File: src/rtl/isa_types.sv
// Shared ISA widths, opcode encodings, sequencer state type and opcode helpers.
package isa_types;

    localparam int unsigned XLEN  = 32;
    localparam int unsigned ILEN  = 32;
    localparam int unsigned OPC_W = 7;

    typedef logic [OPC_W-1:0] opcode_t;

    localparam opcode_t OPC_LOAD   = 7'h03;
    localparam opcode_t OPC_OP_IMM = 7'h13;
    localparam opcode_t OPC_AUIPC  = 7'h17;
    localparam opcode_t OPC_STORE  = 7'h23;
    localparam opcode_t OPC_OP     = 7'h33;
    localparam opcode_t OPC_LUI    = 7'h37;
    localparam opcode_t OPC_BRANCH = 7'h63;
    localparam opcode_t OPC_JALR   = 7'h67;
    localparam opcode_t OPC_JAL    = 7'h6F;

    typedef enum logic [2:0] {
        FETCH     = 3'd0,
        DECODE    = 3'd1,
        EXECUTE   = 3'd2,
        MEMORY    = 3'd3,
        WRITEBACK = 3'd4,
        TRAP      = 3'd5
    } seq_state_t;

    localparam logic [XLEN-1:0] RESET_PC_DEFAULT = 32'h0000_0000;

    function automatic logic is_legal_opcode(input opcode_t op);
        case (op)
            OPC_LOAD, OPC_STORE, OPC_OP, OPC_OP_IMM, OPC_LUI,
            OPC_AUIPC, OPC_JAL, OPC_JALR, OPC_BRANCH: return 1'b1;
            default:                                  return 1'b0;
        endcase
    endfunction

    // Stores and branches have no destination register.
    function automatic logic writes_rd(input opcode_t op);
        return !(op == OPC_STORE || op == OPC_BRANCH);
    endfunction

endpackage

File: src/rtl/retire_counter.sv
// Free-running event counter with enable and synchronous active-low clear.
module retire_counter #(
    parameter int unsigned W = 64
) (
    input  logic         clk,
    input  logic         clr_n,
    input  logic         en,
    output logic [W-1:0] count
);

    logic [W-1:0] count_q;
    logic [W-1:0] count_d;

    always_comb begin
        count_d = count_q;
        if (en) begin
            count_d = count_q + W'(1);
        end
    end

    always_ff @(posedge clk) begin
        if (!clr_n) begin
            count_q <= '0;
        end else begin
            count_q <= count_d;
        end
    end

    assign count = count_q;

endmodule

File: src/rtl/hart_sequencer.sv
// Multi-cycle hart control: fetch, decode hold, execute, memory, writeback,
// owning PC, IR, memory handshakes, write strobes and the retire count.
module hart_sequencer
    import isa_types::*;
#(
    parameter logic [XLEN-1:0] RESET_PC = RESET_PC_DEFAULT
) (
    input  logic            clk,
    input  logic            reset_n,
    output logic            imem_req,
    output logic [XLEN-1:0] imem_addr,
    input  logic            imem_ready,
    input  logic [ILEN-1:0] imem_rdata,
    output logic [ILEN-1:0] instr_bits,
    input  opcode_t         opcode,
    input  logic [XLEN-1:0] next_pc,
    output logic [XLEN-1:0] pc,
    output logic            dmem_req,
    output logic            dmem_we,
    input  logic            dmem_ready,
    output logic            reg_we,
    output logic            pc_we,
    output seq_state_t      state,
    output logic            trap,
    output logic [63:0]     instret
);

    seq_state_t      state_q, state_d;
    logic [XLEN-1:0] pc_q, pc_d;
    logic [ILEN-1:0] ir_q, ir_d;
    logic            imem_req_q, imem_req_d;
    logic            dmem_req_q, dmem_req_d;
    logic            dmem_we_q, dmem_we_d;
    logic            reg_we_q, reg_we_d;
    logic            pc_we_q, pc_we_d;
    logic            trap_q, trap_d;
    logic            retire_c;

    // Next state plus request/strobe outputs registered one step ahead.
    always_comb begin
        state_d  = state_q;
        pc_d     = pc_q;
        ir_d     = ir_q;
        reg_we_d = 1'b0;
        pc_we_d  = 1'b0;
        retire_c = 1'b0;

        case (state_q)
            FETCH: begin
                if (imem_req_q && imem_ready) begin
                    ir_d    = imem_rdata;
                    state_d = DECODE;
                end
            end
            DECODE: begin
                if (ir_q[1:0] != 2'b11 || !is_legal_opcode(opcode)) begin
                    state_d = TRAP;
                end else begin
                    state_d = EXECUTE;
                end
            end
            EXECUTE: begin
                if (opcode == OPC_LOAD || opcode == OPC_STORE) begin
                    state_d = MEMORY;
                end else begin
                    state_d = WRITEBACK;
                end
            end
            MEMORY: begin
                if (dmem_ready) begin
                    state_d = WRITEBACK;
                end
            end
            WRITEBACK: begin
                if (next_pc[1:0] != 2'b00) begin
                    state_d = TRAP;
                end else begin
                    pc_d     = next_pc;
                    pc_we_d  = 1'b1;
                    reg_we_d = writes_rd(opcode);
                    retire_c = 1'b1;
                    state_d  = FETCH;
                end
            end
            TRAP:    state_d = TRAP;
            default: state_d = TRAP;
        endcase

        imem_req_d = (state_d == FETCH);
        dmem_req_d = (state_d == MEMORY);
        dmem_we_d  = (state_d == MEMORY) && (opcode == OPC_STORE);
        trap_d     = (state_d == TRAP);
    end

    always_ff @(posedge clk) begin
        if (!reset_n) begin
            state_q    <= FETCH;
            pc_q       <= RESET_PC;
            ir_q       <= '0;
            imem_req_q <= 1'b0;
            dmem_req_q <= 1'b0;
            dmem_we_q  <= 1'b0;
            reg_we_q   <= 1'b0;
            pc_we_q    <= 1'b0;
            trap_q     <= 1'b0;
        end else begin
            state_q    <= state_d;
            pc_q       <= pc_d;
            ir_q       <= ir_d;
            imem_req_q <= imem_req_d;
            dmem_req_q <= dmem_req_d;
            dmem_we_q  <= dmem_we_d;
            reg_we_q   <= reg_we_d;
            pc_we_q    <= pc_we_d;
            trap_q     <= trap_d;
        end
    end

    retire_counter #(.W(64)) u_retire_counter (
        .clk   (clk),
        .clr_n (reset_n),
        .en    (retire_c),
        .count (instret)
    );

    assign imem_req   = imem_req_q;
    assign imem_addr  = pc_q;
    assign pc         = pc_q;
    assign instr_bits = ir_q;
    assign dmem_req   = dmem_req_q;
    assign dmem_we    = dmem_we_q;
    assign reg_we     = reg_we_q;
    assign pc_we      = pc_we_q;
    assign state      = state_q;
    assign trap       = trap_q;

endmodule

File: config.mk
export PLATFORM = asap7
export DESIGN_NAME = hart_sequencer
export DESIGN_NICKNAME = d
export VERILOG_FILES = /design/src/rtl/isa_types.sv /design/src/rtl/retire_counter.sv /design/src/rtl/hart_sequencer.sv
export SDC_FILE = /design/constraint.sdc
export NUM_CORES = 1
export LEC_CHECK = 0
export BUFFER_PORTS_ARGS = -buffer_cell BUFx2_ASAP7_75t_R
export CORE_ASPECT_RATIO = 2
export CORE_MARGIN = 2.5
export CORE_UTILIZATION = 30
export CORNER = TC
export CTS_CLUSTER_SIZE = 16
export DETAILED_ROUTE_END_ITERATION = 12
export PLACE_DENSITY = 0.53
export SYNTH_ARGS = -nofsm -noshare
export SYNTH_HDL_FRONTEND = slang
export SYNTH_SLANG_ARGS = --single-unit
File: constraint.sdc
# times in ps, capacitances in fF
create_clock -name clk -period 360 [get_ports clk]
set_input_delay 54 -clock clk [delete_from_list [all_inputs] [get_ports clk]]
set_output_delay 54 -clock clk [all_outputs]
set_load 0.5 [all_outputs]
==> results.sh, run 1 <==
export IMPL_max_freq_mhz=3010
export IMPL_dp_hpwl_mm=2.69
export IMPL_initial_utilization_pct=30.6
export IMPL_syn_avg_cell_area_um2=0.122
export IMPL_rows=96
export IMPL_syn_num_nets=925
export IMPL_final_max_slew_viol_count=0
export IMPL_tritoncts="built"
export IMPL_grt_use_total_pct=6.89
export IMPL_grt_pass1_wl_mm=4.79
export IMPL_numCtsBuffers=17
export IMPL_rsz0062_at_grt="no"
export IMPL_die_x_um=18.1
export IMPL_power_density_mw_per_mm2=10900
export IMPL_drt_wl_total_mm=3.34
export IMPL_synthDistinctLibCells=30
export IMPL_routed_wl_m3_mm=1.47
export IMPL_cts_clk_slew_worst_paths_ps=13
export IMPL_io_buffers=243
export IMPL_wl_per_cell_um=2.63
export IMPL_grt_max_degree=48
export IMPL_status="finished, final reports clean"
export IMPL_cts_hold_buf=0
export IMPL_syn_to_final_growth_pct=28.0
export IMPL_final_util_pct=39.1
export IMPL_yosysSeqAreaShare_pct=38.6
export IMPL_synth_area_um2=104
export IMPL_reg2reg_to="u_retire_counter.count[54]"
export IMPL_cts_max_path_buffers=2
export IMPL_crit_fanout=7
export IMPL_finalSetupViolCount=0
export IMPL_die_area_um2=567
export IMPL_vias=8584
export IMPL_critPathRequiredTime_ps=430
export IMPL_hold_path_class="in2reg"
export IMPL_syn_inst=850
export IMPL_fin_nets=1141
export IMPL_die_h_um=31.3
export IMPL_detail_route_wirelength_m2_mm=1.25
export IMPL_post_cts_resized=0
export IMPL_insertion_delay_ps=80
export IMPL_tns_ps=0
export IMPL_cts_root_buf="BUFx8"
export IMPL_r2r_slack_ps=28
export IMPL_tightest_slew_ps=214
export IMPL_slowest_stage="DFFHQNx1"
export IMPL_fill_cells=1721
export IMPL_cp_endpoint="u_retire_counter.count[54]"
export IMPL_avgViaCountPerCell=6.75
export IMPL_ys_warn_count=1
export IMPL_hold_violations=0
export IMPL_globalRouteOverflowTotal=0
export IMPL_ios=244
export IMPL_crit_arrival_ps=403
export IMPL_antenna_cells=0
export IMPL_total_leakage_power_nw=133
export IMPL_postCtsSetupBuffers=0
export IMPL_maxCapViolations=0
export IMPL_timing_final_crit_share_pct=92.4
export IMPL_ys_ff_latch=137
export IMPL_critPathCaptureType="register"
export IMPL_fin_skew_ps=7.30
export IMPL_ir_drop_mv=3.72
export IMPL_cts_sinks=137
export IMPL_cp_start_kind="register"
export IMPL_drt_first_pass_iters=4
export IMPL_drive_gt1_share_pct=42.8
export IMPL_critPathMaxStageDelay_ps=72
export IMPL_wl_m4_um=457
export IMPL_grt_pass1_vias=7852
export IMPL_crit_start="u_retire_counter.count[11]"
export IMPL_ys_flop_type="DFFHQNx1"
export IMPL_synth_top_area_share_pct=38.6
export IMPL_worstPathCellList="OR4x1, BUFx3, OR3x1, OR4x1, OR5x1, AND3x1"
export IMPL_htree_levels=4
export IMPL_synth_top_area_cell="DFFHQNx1"
export IMPL_fin_total_pwr_mw=1.44
export IMPL_cpMostUsedCell="OR4x1"
export IMPL_place_congestion=0.564
export IMPL_drt_iter0_markers=104
export IMPL_drtAntennaViolNets=0
export IMPL_hold_slack_ps=3.93
export IMPL_core_area_um2=339
export IMPL_period_minus_slack_ps=332
export IMPL_synth_async_reset_ratio_pct=0
export IMPL_drcViolationCount=0
export IMPL_maxSlewHeadroom_pct=33.0
export IMPL_synthTopCellsByArea="DFFHQNx1 (39%), OA211x2 (7.3%), INVx1 (6.2%)"
export IMPL_worstRegToRegCells=6
export IMPL_crit_type="reg2reg"
export IMPL_r2r_start="u_retire_counter.count[11]"
-- power breakdown --
group	switching [mW]	total (mW)	internal, mW
sequential	0.0140	0.526	0.512
clock	0.226	0.699	0.472
combinational	0.102	0.216	0.114
total	0.342	1.44	1.10
-- critical path, delay by kind of cell, from the launching register on --
kind	cells	cell delay, ps
buffers and inverters	1	25
and+or+nand+nor	5	223
DFF	1	72
-- kinds of logic after synthesis --
kind of cell,count (synthesis),synth area share [%]
and+or+nand+nor,301,28.2
buffers and inverters,229,12.2
AOI/OAI and AO/OA,170,19.0
xor gates and xnor gates,13,2.01
DFF,137,38.6
-- how the worst min path moves through the flow --
stage                        from             to  slack (ps)  cells past startpoint
floorplan               opcode[6]        dmem_we          60                      2
CTS                     opcode[6]        dmem_we           2                      3
global placement     imem_addr[1]   imem_addr[1]          64                      2
finish                  opcode[6]        dmem_we           4                      3
detailed placement   imem_addr[1]   imem_addr[1]          64                      2
global route        imem_rdata[7]  instr_bits[7]           1                      2
-- area by class of cell --
class | instances | area [um^2] | share of cell area, %
Tap cell | 192 | 5.60 | 4.22
Clock buffer | 25 | 7.74 | 5.84
Multi-Input combinational cell | 484 | 50.9 | 38.4
Sequential cell | 137 | 39.9 | 30.1
Inverter | 147 | 6.44 | 4.86
Clock inverter | 7 | 0.889 | 0.671
Timing Repair Buffer | 279 | 21.1 | 15.9
-- registers in the layout, indices dropped and copies added, names as in the netlist --
signal / count
u_retire_counter.count: 64
imem_addr: 32
instr_bits: 32
state: 3
dmem_req: 1
dmem_we: 1
imem_req: 1
pc_we: 1
reg_we: 1
trap: 1
-- cells in the mapped netlist (5+ instances only) --
master	n
OA31x2	7
AND4x1	9
AOI21x1	5
NAND2x1	43
NOR2x1	17
INVx1	146
AO21x1	37
OR3x1	58
OAI21x1	28
NOR3x1	14
OA21x2	21
AND3x1	40
OR2x2	20
OR4x1	50
AND2x2	17
OA211x2	65
BUFx2	76
AND5x1	5
XNOR2x2	13
OR5x1	24
DFFHQNx1	137
-- layer usage --
| metal | share of wire (%) | vias to the layer above | GRT usage (%) |
|---|---|---|---|
| M3 | 44 | 529 | 13.0 |
| M5 | 4.7 | 0 | 2.69 |
| M6 | 0 | 0 | 0 |
| M7 | 0 | - | 0 |
| M2 | 37 | 4634 | 14.1 |
| M1 | - | 3334 | - |
| M4 | 14 | 87 | 4.05 |
-- cells in the final DEF, fill, tap and decap left out, types with 13 or more instances in the layout --
master and count:
DFFHQNx1 137, NOR2x1 17, OA21x2 21, OR2x2 20, XNOR2x2 13, OAI21x1 28, AND3x1 40, AO21x1 37
AND2x2 17, OR4x1 50, OA211x2 65, OR3x1 58, BUFx16f 16, INVx1 146, BUFx2 243, BUFx3 34
NAND2x1 43, OR5x1 24, NOR3x1 14
-- per-stage QoR --
stage                     instances  worst slack (ps)  cell area, um^2
final                          1271              27.5              133
after global routing           1271              21.6              133
after global placement         1239              37.6              124
after CTS                      1271              30.9              133
after detailed placement       1239              33.1              124
after floorplan                 850              33.5              104
(Power assumes the default switching activity.)
==> run 2: changes to the inputs <==
--- a/config.mk
+++ b/config.mk
@@ -5,6 +5,7 @@
 export SDC_FILE = /design/constraint.sdc
 export NUM_CORES = 1
 export LEC_CHECK = 0
+export ABC_AREA = 1
 export BUFFER_PORTS_ARGS = -buffer_cell BUFx2_ASAP7_75t_R
 export CORE_ASPECT_RATIO = 2
 export CORE_MARGIN = 2.5
@@ -12,7 +13,8 @@
 export CORNER = TC
 export CTS_CLUSTER_SIZE = 16
 export DETAILED_ROUTE_END_ITERATION = 12
-export PLACE_DENSITY = 0.53
+export PLACE_DENSITY = 0.52
+export SLEW_MARGIN = 10
 export SYNTH_ARGS = -nofsm -noshare
 export SYNTH_HDL_FRONTEND = slang
 export SYNTH_SLANG_ARGS = --single-unit
==> results.sh, run 2 <==
export IMPL_crit_fanout=10
export IMPL_antenna_cells=0
export IMPL_setup_ws_ps=38.3
export IMPL_crit_type="reg2reg"
export IMPL_r2r_slack_ps=38
export IMPL_fin_skew_ps=6.85
export IMPL_globalRouteOverflowTotal=0
export IMPL_syn_inst=886
export IMPL_syn_avg_cell_area_um2=0.120
export IMPL_grt_pass1_vias=7802
export IMPL_wl_m4_um=419
export IMPL_postCtsSetupBuffers=0
export IMPL_mostFrequentLayoutCells="BUFx2 (305), INVx1 (172), DFFHQNx1 (137)"
export IMPL_ys_warn_count=1
export IMPL_cts_max_path_buffers=2
export IMPL_critPathCaptureType="register"
export IMPL_cts_hold_buf=63
export IMPL_ios=244
export IMPL_avgViaCountPerCell=6.04
export IMPL_tritoncts="built"
export IMPL_place_congestion=0.572
export IMPL_ys_ff_latch=137
export IMPL_fin_total_pwr_mw=1.36
export IMPL_layout_commonest_cell="BUFx2"
export IMPL_htree_levels=4
export IMPL_routed_wl_m3_mm=1.52
export IMPL_synth_top_area_share_pct=37.6
export IMPL_synthDistinctLibCells=34
export IMPL_die_h_um=31.6
export IMPL_hold_slack_ps=13.7
export IMPL_final_cell_count_no_fill=1365
export IMPL_vias=8248
export IMPL_wl_per_cell_um=2.44
export IMPL_largest_register_ffs=64
export IMPL_timing_final_crit_share_pct=89.4
export IMPL_final_util_pct=40.2
export IMPL_grt_pass1_wl_mm=4.88
export IMPL_ys_flop_type="DFFHQNx1"
export IMPL_cpMostUsedCell="NOR2x2"
export IMPL_dp_hpwl_mm=2.73
export IMPL_cts_sinks=137
export IMPL_power_density_mw_per_mm2=9750
export IMPL_tightest_slew_ps=171
export IMPL_die_x_um=18.3
export IMPL_detail_route_wirelength_m2_mm=1.28
export IMPL_synthTopCellsByArea="DFFHQNx1 (38%), OA21x2 (8.3%), NOR2x1 (7.6%)"
export IMPL_synth_top_area_cell="DFFHQNx1"
export IMPL_tns_ps=0
export IMPL_synth_async_reset_ratio_pct=0
export IMPL_critPathMaxStageDelay_ps=77
export IMPL_numCtsBuffers=17
export IMPL_synth_top_cells_by_count="INVx1 (172), DFFHQNx1 (137), NOR2x1 (92)"
export IMPL_synth_most_common_cell="INVx1"
export IMPL_dpl_cell_area_um2=126
export IMPL_dp_slack_ps=37.8
export IMPL_highest_layer="M5"
export IMPL_post_cts_resized=0
export IMPL_core_area_um2=346
export IMPL_hold_path_class="in2reg"
export IMPL_die_area_um2=579
export IMPL_drt_wl_total_mm=3.34
export IMPL_ir_drop_mv=3.67
export IMPL_maxSlewHeadroom_pct=46.5
export IMPL_rows=97
export IMPL_hold_violations=0
export IMPL_cp_start_kind="register"
export IMPL_drcViolationCount=0
export IMPL_maxCapViolations=0
export IMPL_critPathRequiredTime_ps=430
export IMPL_crit_arrival_ps=391
export IMPL_grt_use_total_pct=6.89
export IMPL_max_freq_mhz=3110
export IMPL_drt_iter0_markers=135
export IMPL_period_minus_slack_ps=322
export IMPL_finalSetupViolCount=0
export IMPL_synth_area_um2=106
export IMPL_syn_num_nets=961
export IMPL_cts_clk_slew_worst_paths_ps=15
export IMPL_drive_gt1_share_pct=42.5
export IMPL_initial_utilization_pct=30.7
export IMPL_yosysSeqAreaShare_pct=37.6
export IMPL_dp_cells=1270
export IMPL_io_buffers=243
export IMPL_cts_root_buf="BUFx8"
export IMPL_rsz0062_at_grt="no"
export IMPL_final_max_slew_viol_count=0
export IMPL_status="finished, final reports clean"
export IMPL_slowest_stage="DFFHQNx1"
export IMPL_insertion_delay_ps=80
export IMPL_fin_area_um2=139
export IMPL_grt_max_degree=63
export IMPL_fin_nets=1233
export IMPL_syn_to_final_growth_pct=31.1
export IMPL_drtAntennaViolNets=0
export IMPL_total_leakage_power_nw=128
export IMPL_drt_first_pass_iters=3
export IMPL_worstPathCellList="INVx4, NAND3x2, NOR2x2, NAND2x2, NOR2x2, NAND3x2, OAI21x1, NAND2x2, NOR2x2"
run 2: cells by family (layout without fill, tap and decap cells):
logic type / Yosys count / count (layout) / share of synthesized area [%]
AOI/OAI and AO/OA: 195 / 195 / 20.3
DFF: 137 / 137 / 37.6
xor gates and xnor gates: 1 / 1 / 0.151
and+or+nand+nor: 313 / 313 / 30.0
buffers and inverters: 240 / 525 / 12.0
run 2: path summary, 6_finish.rpt:
check	start	to	cells past startpoint
worst max-delay path	state[2]	u_retire_counter.count[58]	9
worst min-delay path	imem_rdata[23]	instr_bits[23]	3
worst max register to register	state[2]	u_retire_counter.count[58]	9
worst min register to register	u_retire_counter.count[36]	u_retire_counter.count[36]	1
run 2: area by class of cell:
class / instances / area (um^2)
fillers: 1741 / 207
clock buffers: 19 / 6.18
multi-input cells: 509 / 53.6
inverters: 179 / 7.96
flip-flops and latches: 137 / 39.9
clock inverters: 13 / 2.71
repair buffers: 314 / 23.2
well taps: 194 / 5.66
run 2: where the power goes:
group	switching, mW	internal (mW)	total [mW]	leakage [nW]
Sequential	0.0107	0.507	0.517	30.1
Clock	0.247	0.394	0.641	11.7
Combinational	0.0927	0.107	0.199	86.3
Total	0.350	1.01	1.36	128
run 2: metal layers:
metal	GRT usage, %	vias to the layer above
M1	-	3335
M2	13.7	4409
M3	13.5	428
M4	4.37	76
M5	2.27	0
M6	0	0
M7	0	-
run 2: critical path: cells and delay by family, from the launching register on:
kind / cells / cell delay [ps]
AND/OR/NAND/NOR: 7 / 191
buffers and inverters: 1 / 17
AO/OA/AOI/OAI: 1 / 18
flip-flops: 1 / 77
==> run 3: changes to the inputs <==
--- a/config.mk
+++ b/config.mk
@@ -9,11 +9,11 @@
 export BUFFER_PORTS_ARGS = -buffer_cell BUFx2_ASAP7_75t_R
 export CORE_ASPECT_RATIO = 2
 export CORE_MARGIN = 2.5
-export CORE_UTILIZATION = 30
+export CORE_UTILIZATION = 53
 export CORNER = TC
 export CTS_CLUSTER_SIZE = 16
 export DETAILED_ROUTE_END_ITERATION = 12
-export PLACE_DENSITY = 0.52
+export PLACE_DENSITY = 0.82
 export SLEW_MARGIN = 10
 export SYNTH_ARGS = -nofsm -noshare
 export SYNTH_HDL_FRONTEND = slang
==> results.sh, run 3 (synthesized netlist as in run 2, its figures left out) <==
export IMPL_timing_final_crit_share_pct=86.2
export IMPL_core_area_um2=196
export IMPL_maxCapViolations=0
export IMPL_maxSlewHeadroom_pct=64.1
export IMPL_setup_ws_ps=49.6
export IMPL_fill_cells=1034
export IMPL_cts_sinks=137
export IMPL_layout_commonest_cell="BUFx2"
export IMPL_crit_fanout=10
export IMPL_grt_pass1_wl_mm=4.58
export IMPL_die_area_um2=376
export IMPL_initial_utilization_pct=54.3
export IMPL_hold_violations=0
export IMPL_hold_slack_ps=7.94
export IMPL_cts_max_path_buffers=2
export IMPL_avgViaCountPerCell=6.37
export IMPL_grt_pass1_vias=7918
export IMPL_numCtsBuffers=17
export IMPL_fin_nets=1235
export IMPL_routed_wl_m3_mm=1.57
export IMPL_place_congestion=0.570
export IMPL_finalSetupViolCount=0
export IMPL_cts_clk_slew_worst_paths_ps=15
export IMPL_drive_gt1_share_pct=42.5
export IMPL_final_cell_count_no_fill=1317
export IMPL_cpMostUsedCell="NOR2x2"
export IMPL_wl_per_cell_um=2.34
export IMPL_final_util_pct=68.8
export IMPL_rows=73
export IMPL_ir_drop_mv=5.75
export IMPL_ios=244
export IMPL_fin_skew_ps=6.07
export IMPL_slowest_stage="DFFHQNx1"
export IMPL_max_freq_mhz=3220
export IMPL_fin_total_pwr_mw=1.20
export IMPL_worstPathCellList="INVx4, NAND3x2, NOR2x2, NAND2x2, NOR2x2, NAND3x2, OAI21x1, NAND2x2, NOR2x2"
export IMPL_detail_route_wirelength_m2_um=991
export IMPL_drt_iter0_markers=134
export IMPL_grt_use_total_pct=9.79
export IMPL_hold_path_class="in2reg"
export IMPL_dp_slack_ps=46.0
export IMPL_io_buffers=243
export IMPL_seqCellArea_um2=39.9
export IMPL_die_x_um=15.0
export IMPL_wl_m4_um=359
export IMPL_die_h_um=25.0
export IMPL_status="finished, final reports clean"
export IMPL_dp_cells=1224
export IMPL_fin_area_um2=135
export IMPL_total_leakage_power_nw=125
export IMPL_rsz0062_at_grt="no"
export IMPL_drt_wl_total_mm=3.09
export IMPL_final_max_slew_viol_count=0
export IMPL_mostFrequentLayoutCells="BUFx2 (306), INVx1 (172), DFFHQNx1 (137)"
export IMPL_post_cts_resized=0
export IMPL_critPathRequiredTime_ps=438
export IMPL_drt_first_pass_iters=4
export IMPL_largest_register_ffs=64
export IMPL_grt_max_degree=34
export IMPL_critPathCaptureType="register"
export IMPL_insertion_delay_ps=85
export IMPL_drcViolationCount=0
export IMPL_antenna_cells=0
export IMPL_period_minus_slack_ps=310
export IMPL_drtAntennaViolNets=0
export IMPL_tns_ps=0
export IMPL_multi_input_area_um2=53.6
export IMPL_crit_arrival_ps=388
export IMPL_globalRouteOverflowTotal=0
export IMPL_cts_root_buf="BUFx4"
export IMPL_tritoncts="built"
export IMPL_postCtsSetupBuffers=0
export IMPL_dp_hpwl_mm=2.53
export IMPL_power_density_mw_per_mm2=8900
export IMPL_crit_type="reg2reg"
export IMPL_dpl_cell_area_um2=125
export IMPL_vias=8388
export IMPL_tightest_slew_ps=115
export IMPL_critPathMaxStageDelay_ps=78
export IMPL_cp_start_kind="register"
export IMPL_syn_to_final_growth_pct=26.8
export IMPL_htree_levels=4
[run 3: cell count changes in the layout (fill, tap and decap cells not counted), sizes merged]
cell,before,now
BUF,333,344
CKINVDC,6,0
INV,186,181
[run 3: layout make-up]
class	count	share of cell area, %
flip-flops and latches	137	29.7
multi-input cells	509	39.8
clock buffers	28	3.98
well taps	146	3.16
inverters	179	5.91
repair buffers	316	17.4
clock inverters	2	0.130
[run 3: critical path, delay by kind of cell (launching register included)]
kind | cells | cell delay, ps
AND/OR/NAND/NOR | 7 | 185
flip-flops | 1 | 78
AO/OA/AOI/OAI | 1 | 18
buffers and inverters | 1 | 17
[run 3: path summary, 6_finish.rpt]
kind	start	to	slack, ps	depth (start not counted)
setup / recovery	state[2]	u_retire_counter.count[58]	50	9
setup reg to reg	state[2]	u_retire_counter.count[58]	50	9
hold reg to reg	u_retire_counter.count[35]	u_retire_counter.count[35]	61	1
hold / removal	next_pc[8]	imem_addr[8]	8	3
[run 3: where the power goes]
| group | total (mW) | leakage (nW) | switching (mW) | internal (mW) |
|---|---|---|---|---|
| sequential | 0.517 | 30.1 | 0.0109 | 0.506 |
| combinational | 0.201 | 86.6 | 0.0929 | 0.108 |
| clock | 0.482 | 8.10 | 0.177 | 0.305 |
| total | 1.20 | 125 | 0.281 | 0.918 |
[run 3: per-layer routing]
metal	vias to the layer above	GRT usage, %	part of all wire, %
M2	4446	17.6	32
M7	-	0	0
M3	498	21.6	51
M5	0	3.36	5.3
M1	3335	-	-
M4	109	4.75	12
M6	0	0	0
[run 3: repair_timing]
item	CTS	global route
endpoints found under the hold margin	63	0
hold buffers	63	0
setup endpoints to repair	0	0
